`src/rtl/mont_domain_conv.sv`:
```
// mont_domain_conv
// Digit-serial Montgomery domain converter for the NTT boundary.
//   dir=0 : out = A*R   mod M, computed as MontMul(A, R2)
//   dir=1 : out = A*R^-1 mod M, computed as MontMul(A, 1)
// One M_BITS digit of A is consumed per cycle. A final conditional
// subtraction brings the result into [0, M).
`timescale 1ns/1ps
module mont_domain_conv #(
    parameter int W      = 32,
    parameter int M_BITS = 8
) (
    input  logic              clk,
    input  logic              rst,
    input  logic              in_valid,
    output logic              in_ready,
    input  logic [W-1:0]      in_data,
    input  logic              dir,
    input  logic [W-1:0]      M,
    input  logic [M_BITS-1:0] M_inv,
    input  logic [W-1:0]      R2,
    output logic              out_valid,
    input  logic              out_ready,
    output logic [W-1:0]      out_data
);

    localparam int N  = W / M_BITS;
    // Datapath width: S (< 2M) plus a_i*B needs W+M_BITS+1 bits, and adding
    // q*M needs one more carry bit, so nothing is ever truncated.
    localparam int DW = W + M_BITS + 2;
    localparam int IW = (N > 1) ? $clog2(N) : 1;

    typedef enum logic [1:0] {
        ST_IDLE = 2'd0,
        ST_RUN  = 2'd1,
        ST_FIX  = 2'd2,
        ST_DONE = 2'd3
    } state_t;

    state_t            r_state;
    logic [W-1:0]      r_a;        // operand, shifted right one digit per RUN cycle
    logic [W-1:0]      r_b;        // captured multiplier (R2 or 1)
    logic [W-1:0]      r_m;        // captured modulus
    logic [M_BITS-1:0] r_minv;     // captured -M^-1 mod 2^M_BITS
    logic [W:0]        r_s;        // running accumulator, < 2M for valid operands
    logic [IW-1:0]     r_idx;      // digit index
    logic              r_in_ready;
    logic              r_out_valid;
    logic [W-1:0]      r_out_data;

    logic [M_BITS-1:0] w_digit;
    logic [DW-1:0]     w_t;
    logic [M_BITS-1:0] w_q;
    logic [DW-1:0]     w_u;
    logic [W:0]        w_s_next;
    logic              w_ge;
    logic [W-1:0]      w_fix;
    logic [W-1:0]      w_one;

    // One Montgomery digit step plus the final conditional subtraction.
    always_comb begin
        w_one    = {{(W-1){1'b0}}, 1'b1};
        w_digit  = r_a[M_BITS-1:0];
        w_t      = DW'(r_s) + (DW'(w_digit) * DW'(r_b));
        // q only needs the low digit of T times M_inv, modulo 2^M_BITS.
        w_q      = M_BITS'(w_t[M_BITS-1:0] * r_minv);
        w_u      = w_t + (DW'(w_q) * DW'(r_m));
        // Low digit of T+q*M is zero by construction; shift it out.
        w_s_next = (W+1)'(w_u >> M_BITS);
        w_ge     = (r_s >= {1'b0, r_m});
        if (w_ge) begin
            w_fix = W'(r_s - {1'b0, r_m});
        end else begin
            w_fix = W'(r_s);
        end
    end

    // Control FSM with registered handshake outputs and datapath state.
    always_ff @(posedge clk or negedge rst) begin
        if (!rst) begin
            r_state     <= ST_IDLE;
            r_a         <= {W{1'b0}};
            r_b         <= {W{1'b0}};
            r_m         <= {W{1'b0}};
            r_minv      <= {M_BITS{1'b0}};
            r_s         <= {(W+1){1'b0}};
            r_idx       <= {IW{1'b0}};
            r_in_ready  <= 1'b1;
            r_out_valid <= 1'b0;
            r_out_data  <= {W{1'b0}};
        end else begin
            case (r_state)
                ST_IDLE: begin
                    if (in_valid && r_in_ready) begin
                        r_a        <= in_data;
                        r_b        <= dir ? w_one : R2;
                        r_m        <= M;
                        r_minv     <= M_inv;
                        r_s        <= {(W+1){1'b0}};
                        r_idx      <= {IW{1'b0}};
                        r_in_ready <= 1'b0;
                        r_state    <= ST_RUN;
                    end else begin
                        r_in_ready <= 1'b1;
                    end
                end
                ST_RUN: begin
                    r_s   <= w_s_next;
                    r_a   <= r_a >> M_BITS;
                    r_idx <= r_idx + IW'(1);
                    if (r_idx == IW'(N - 1)) begin
                        r_state <= ST_FIX;
                    end else begin
                        r_state <= ST_RUN;
                    end
                end
                ST_FIX: begin
                    r_out_data  <= w_fix;
                    r_out_valid <= 1'b1;
                    r_state     <= ST_DONE;
                end
                ST_DONE: begin
                    // Result is held until the consumer takes it.
                    if (out_ready) begin
                        r_out_valid <= 1'b0;
                        r_in_ready  <= 1'b1;
                        r_state     <= ST_IDLE;
                    end else begin
                        r_out_valid <= 1'b1;
                    end
                end
                default: begin
                    r_state     <= ST_IDLE;
                    r_in_ready  <= 1'b1;
                    r_out_valid <= 1'b0;
                end
            endcase
        end
    end

    assign in_ready  = r_in_ready;
    assign out_valid = r_out_valid;
    assign out_data  = r_out_data;

endmodule

```
`config.mk`:
```
export PLATFORM = ihp-sg13g2
export DESIGN_NAME = mont_domain_conv
export DESIGN_NICKNAME = d
export VERILOG_FILES = /design/src/rtl/mont_domain_conv.sv
export SDC_FILE = /design/constraint.sdc
export NUM_CORES = 2
export LEC_CHECK = 0
export BUFFER_PORTS_ARGS = -buffer_cell sg13g2_buf_4
export CAP_MARGIN = 30
export CORE_UTILIZATION = 60
export DETAILED_ROUTE_END_ITERATION = 12
export PLACE_DENSITY = 0.77
export SLEW_MARGIN = 40
export SYNTH_ARGS = -nofsm -noshare
export SYNTH_HDL_FRONTEND = slang
export SYNTH_SLANG_ARGS = --single-unit
```
`constraint.sdc`:
```
create_clock -name clk -period 7.9 [get_ports clk]
set_input_delay 0.79 -clock clk [delete_from_list [all_inputs] [get_ports clk]]
set_output_delay 0.79 -clock clk [all_outputs]
set_load 0.1 [all_outputs]
```
Word level (Yosys, flattened, before mapping)

Cells that the tools add are included.

Bits of input ports: 109
Output and inout port bits: 34
Register bits: 175
Logic and storage cells: 50

Equality and inequality tests: 6
Order comparisons: 1
Multiply operators: 3
Add/subtract/negate cells: 4
Muxes and demuxes: 17
Reductions and logical operators: 9

Operators with widths:

| cell                | count |
|---|---|
| $mux 32             | 3 |
| $mul 8x32->40       | 2 |
| $pmux 33 s2         | 1 |
| $pmux 32 s2         | 1 |
| $add 33x40->41      | 1 |
| $add 41x40->41      | 1 |
| $ge 33x32->1        | 1 |
| $mux 33             | 1 |
| $sub 32x32->32      | 1 |
| $mul 8x8->8         | 1 |
| $mux 2              | 4 |
| $pmux 2 s4          | 1 |
| $reduce_and 2->1    | 4 |
| $eq 2x2->1 const B  | 3 |
| $reduce_bool 2->1   | 3 |
| $ne 2x2->1 const B  | 2 |
| $pmux 1 s2          | 2 |
| $pmux 2 s2          | 1 |
| $mux 1              | 3 |
| $add 2x1->2 const B | 1 |
| $eq 2x1->1 const B  | 1 |
| $logic_not 2->1     | 1 |
| $logic_and 1x1->1   | 1 |

Longest topological paths before layout

Depth in word-level cells: 6
Mapped depth: 59

Least setup slack after synthesis

Ideal clock, no wire load.

Path kind: reg2reg
Start: register r_a[1]
End: register r_s[31]
Data arrival time: 6.310 ns
Setup time: 0.126 ns
Required time: 7.774 ns
Path buffers: 11
Cell stages (with the launch flop): 53
Setup slack: 1.464 ns
Path through: dfrbpq_1 -> buf_16 -> and2_2 -> xnor2_1 -> xor2_1 -> xnor2_1 -> xnor2_1 -> buf_8 -> and3_1 -> or3_2 -> buf_8 -> xnor2_1 -> xnor2_1 -> xor2_1 -> xnor2_1 -> xor2_1 -> mux2_2 -> buf_8 -> (+17 left out) -> a221oi_1 -> o21ai_1 -> buf_4 -> a21oi_2 -> nor4_2 -> a21oi_1 -> o21ai_1 -> buf_4 -> a22oi_1 -> buf_4 -> o21ai_1 -> a21o_2 -> buf_8 -> a21oi_2 -> or2_1 -> a22oi_1 -> xor2_1 -> o21ai_1

Longest elaborated chain between the ends: 6

RTL lines:

| item                   | RTL line | RTL |
|---|---|---|
| start, declared        | 40       | `logic [W-1:0] r_a;` |
| start signal, assigned | 81       | `r_a <= {W{1'b0}};` |
| start signal, assigned | 94       | `r_a <= in_data;` |
| start signal, assigned | 108      | `r_a <= r_a >> M_BITS;` |
| $mul 8x32->40 *        | 63       | `w_t = DW'(r_s) + (DW'(w_digit) * DW'(r_b));` |
| $add 33x40->41 *       | 63       |  |
| $mul 8x8->8            | 65       | `w_q = M_BITS'(w_t[M_BITS-1:0] * r_minv);` |
| $mul 8x32->40          | 66       | `w_u = w_t + (DW'(w_q) * DW'(r_m));` |
| $add 41x40->41 *       | 66       |  |
| $pmux 33 s2 *          | 91       | `case (r_state)` |
| end signal, assigned   | 85       | `r_s <= {(W+1){1'b0}};` |
| end signal, assigned   | 98       | `r_s <= {(W+1){1'b0}};` |
| end signal, assigned   | 107      | `r_s <= w_s_next;` |
| end, declared          | 44       | `logic [W:0] r_s;` |

Mark *: on every way between the ends. The rest lies on a longest branch, timed or not.
A chain may end at the register's enable or synchronous reset.

Final worst setup path

Start: register r_a[4]
End: register r_s[30]

The elaborated chain is that of the path after synthesis.

==> implementation parameters <==
Parameter                              Value

Status
  Run status    finished, violations left
  Violations in the final reports    fanout limit

Place
  DPL Wire Length    about 110000 um
  Number of placed cells counting well taps    5315
  Routability congestion estimate    a little over 0.5
  Total placed instance area    approximately 0.06 mm2
  Port Buf Inserts    142

Die
  Number of placement rows    83
  Initial core utilization    0.6078
  Well-Tap Cells    0
  Die boundary width    352.3 um
  Area of the core    around 0.1 mm2
  Total die area    roughly 0.12 mm2
  Die H    352.3 um
  Count of pins on the block boundary    ~140

Drt
  Via count of the routed design    between 30000 and 40000
  Number of design-rule violations left by the first detailed-router iteration    2471
  Wire length per cell after detailed routing    24.03 um
  Total length of routed wires    132100 um
  Post-detailed-route via-to-cell ratio    around 6.3
  First-pass iteration count of the detailed router    5
  # DRC    0
  Remaining number of nets flagged by the antenna check after routing    0

Synth
  Synthesized Nets    roughly 5500
  Most used flip-flop cell after synthesis    sg13g2_dfrbpq_1
  Number of cells produced by synthesis    5368
  Mapped cell area    around 0.060 mm2
  Synth top area share    0.1884
  Yosys Warn Count    1
  Synth area leaders    sg13g2_xnor2_1 (19%), sg13g2_dfrbpq_1 (14%), sg13g2_nand2_1 (11%)
  Sequential cell area fraction in the yosys report    0.1419
  Leading cell type by number of instances after synthesis    sg13g2_nand2_1
  Number of synthesized register bits    175
  Leading area contributor after synthesis    sg13g2_xnor2_1
  Synth unique cells    42
  Synthesized area divided by synthesized cell count    roughly 11 um2
  Commonest cells post-synth    sg13g2_nand2_1 (916), sg13g2_xnor2_1 (784), sg13g2_o21ai_1 (583), sg13g2_nor2_1 (377), sg13g2_buf_1 (366)

Critical path
  Crit. End Element    flop
  Buffering stage count on the worst path with inverters included    6
  Required time worst endpoint    slightly above 8 ns
  Slowest cell on crit path    sg13g2_mux2_2
  WP data arrival    7.63 ns
  Critical setup path kind    reg2reg
  Startpoint class of the critical path    flop
  Largest stage delay, worst path    roughly 0.24 ns
  Largest fanout on the critical path    8
  Crit path max-delay family    XOR/XNOR gates
  Most repeated library cell on the critical path    sg13g2_xor2_1

Clocking
  Clock H-tree levels    5
  Clock buffers created by TritonCTS    between 40 and 50
  CTS tree    done
  Insertion delay of the later-clocked pin in the worst-skew pair    approximately 0.34 ns
  Cell at the root of the clock tree    sg13g2_buf_16
  Clock transition at path regs    ~0.020 ns
  Number of buffers between clock root and the deepest sink    3
  Number of clock sinks    roughly 180

Global route
  All-layer global routing usage    0.1345
  Global routing usage on Metal3    0.2191
  Vias in the first global route    approximately 32000
  Antenna violations before repair    0
  Overall overflow remaining after global route    0
  First-pass GRT wire length    roughly 200000 um
  GRT Metal2 Usage    0.3223
  Top Usage Layer GRT    Metal2
  Maximum number of pins on one net before global-route repair    17
  Metal4 Resource Use GR    0.006136

Layout
  Fraction of final layout cells with drive strength greater than 1    0.05239
  Layout area overhead    4.646%
  N_diodes    0
  Area of all placed cells without fillers    approximately 0.063 mm2
  Finished Layout Cells    5497
  Total number of nets in the final design    roughly 5600

STA
  Number of setup violations in the final report    0
  Fmax    around 0.13 GHz
  Max-fanout violation count    1
  Worst slew margin    0.7221
  Number of max-slew violations in the final report    0
  Part of the cycle the worst path needs    0.9430
  Hold WS    about 0.28 ns
  Final Skew    roughly 0.046 ns
  Transition at the pin with the smallest max-transition slack    about 0.70 ns
  Total count of hold-check failures in the final report    0
  Min cycle time layout    between 7 and 8 ns

Worst hold path
  Class of the tightest hold or removal check    reg2reg

Flow run
  Number of maximum-capacitance constraint violations    0
area by class of cell:
class / instances / area, um2
multi-input combinational: 4473 / 45820
timing repair buffer: 589 / 5450
fill: 5537 / 36170
clock buffer: 49 / 2223
sequential: 175 / 8577
inverter: 196 / 1067
clock inverter: 15 / 81.65
repair_timing:
item,in CTS,in global routing
setup buffers,5,113
hold buffers,0,0
endpoints found under the setup margin,2,9
pin swaps,1,69
resized for setup,0,23
worst paths after layout:
path,start,endpoint,slack (ns),cells after the start
max in group asynchronous,rst,out_data[14]$_DFFE_PN0P_,5.25,8
hold / removal,out_data[6]$_DFFE_PN0P_,out_data[6]$_DFFE_PN0P_,0.28,2
setup reg to reg,r_a[4]$_DFFE_PN0P_,r_s[30]$_DFFE_PN0P_,0.45,47
hold reg to reg,out_data[6]$_DFFE_PN0P_,out_data[6]$_DFFE_PN0P_,0.28,2
setup / recovery,r_a[4]$_DFFE_PN0P_,r_s[30]$_DFFE_PN0P_,0.45,47
min in group asynchronous,rst,r_a[27]$_DFFE_PN0P_,0.66,1
placed cells by master, fill, tap and decap left out, drive strengths merged, types with 82 or more instances in the layout:
master and count:
a21oi 355, buf 638, and2 179, dfrbpq 175, nor2b 82, nand3 140, o21ai 583, a21o 100
nor2 384, nor3 90, inv 211, nand2b 139, xor2 227, a22oi 104, xnor2 784, nand2 924
or2 111
routing by layer:
layer / wire (um) / part of all wire
Metal5: 138 / 0.0010
Metal4: 9816 / 0.074
Metal3: 58020 / 0.44
Metal2: 64110 / 0.49
sequential cells by signal, indices dropped and copies added (netlist names), 2 cells and up:
signal / count
r_b: 32
r_idx: 2
r_m: 32
out_data: 32
r_a: 32
r_s: 33
r_minv: 8
r_state: 2
metrics by stage:
| step | worst slack (ns) | setup TNS [ns] | util |
|---|---|---|---|
| after detailed placement | -0.02856 | -0.02856 | 0.6029 |
| after global placement | 0.2747 | 0 | 0.6029 |
| final | 0.4504 | 0 | 0.6361 |
| after floorplan | 1.464 | 0 | - |
| after global routing | -0.1102 | -0.1850 | 0.6361 |
| after CTS | 0.02403 | 0 | 0.6266 |
worst min-delay path, cell delays in order, from the launching register on:
cell and delay, ns:
sg13g2_dfrbpq_1 0.17, sg13g2_nand2_1 0.04, sg13g2_o21ai_1 0.04
cell families after synthesis:
group,Yosys count,share of synthesized area
flops,175,0.1419
mux,55,0.01697
xor+xnor,1011,0.2429
buf+inv,720,0.1002
compound gates,1205,0.1970
simple gates,2202,0.3010
Power is not shown: default switching activity piles up to over one toggle a cycle in this logic, so the estimate is an artifact.
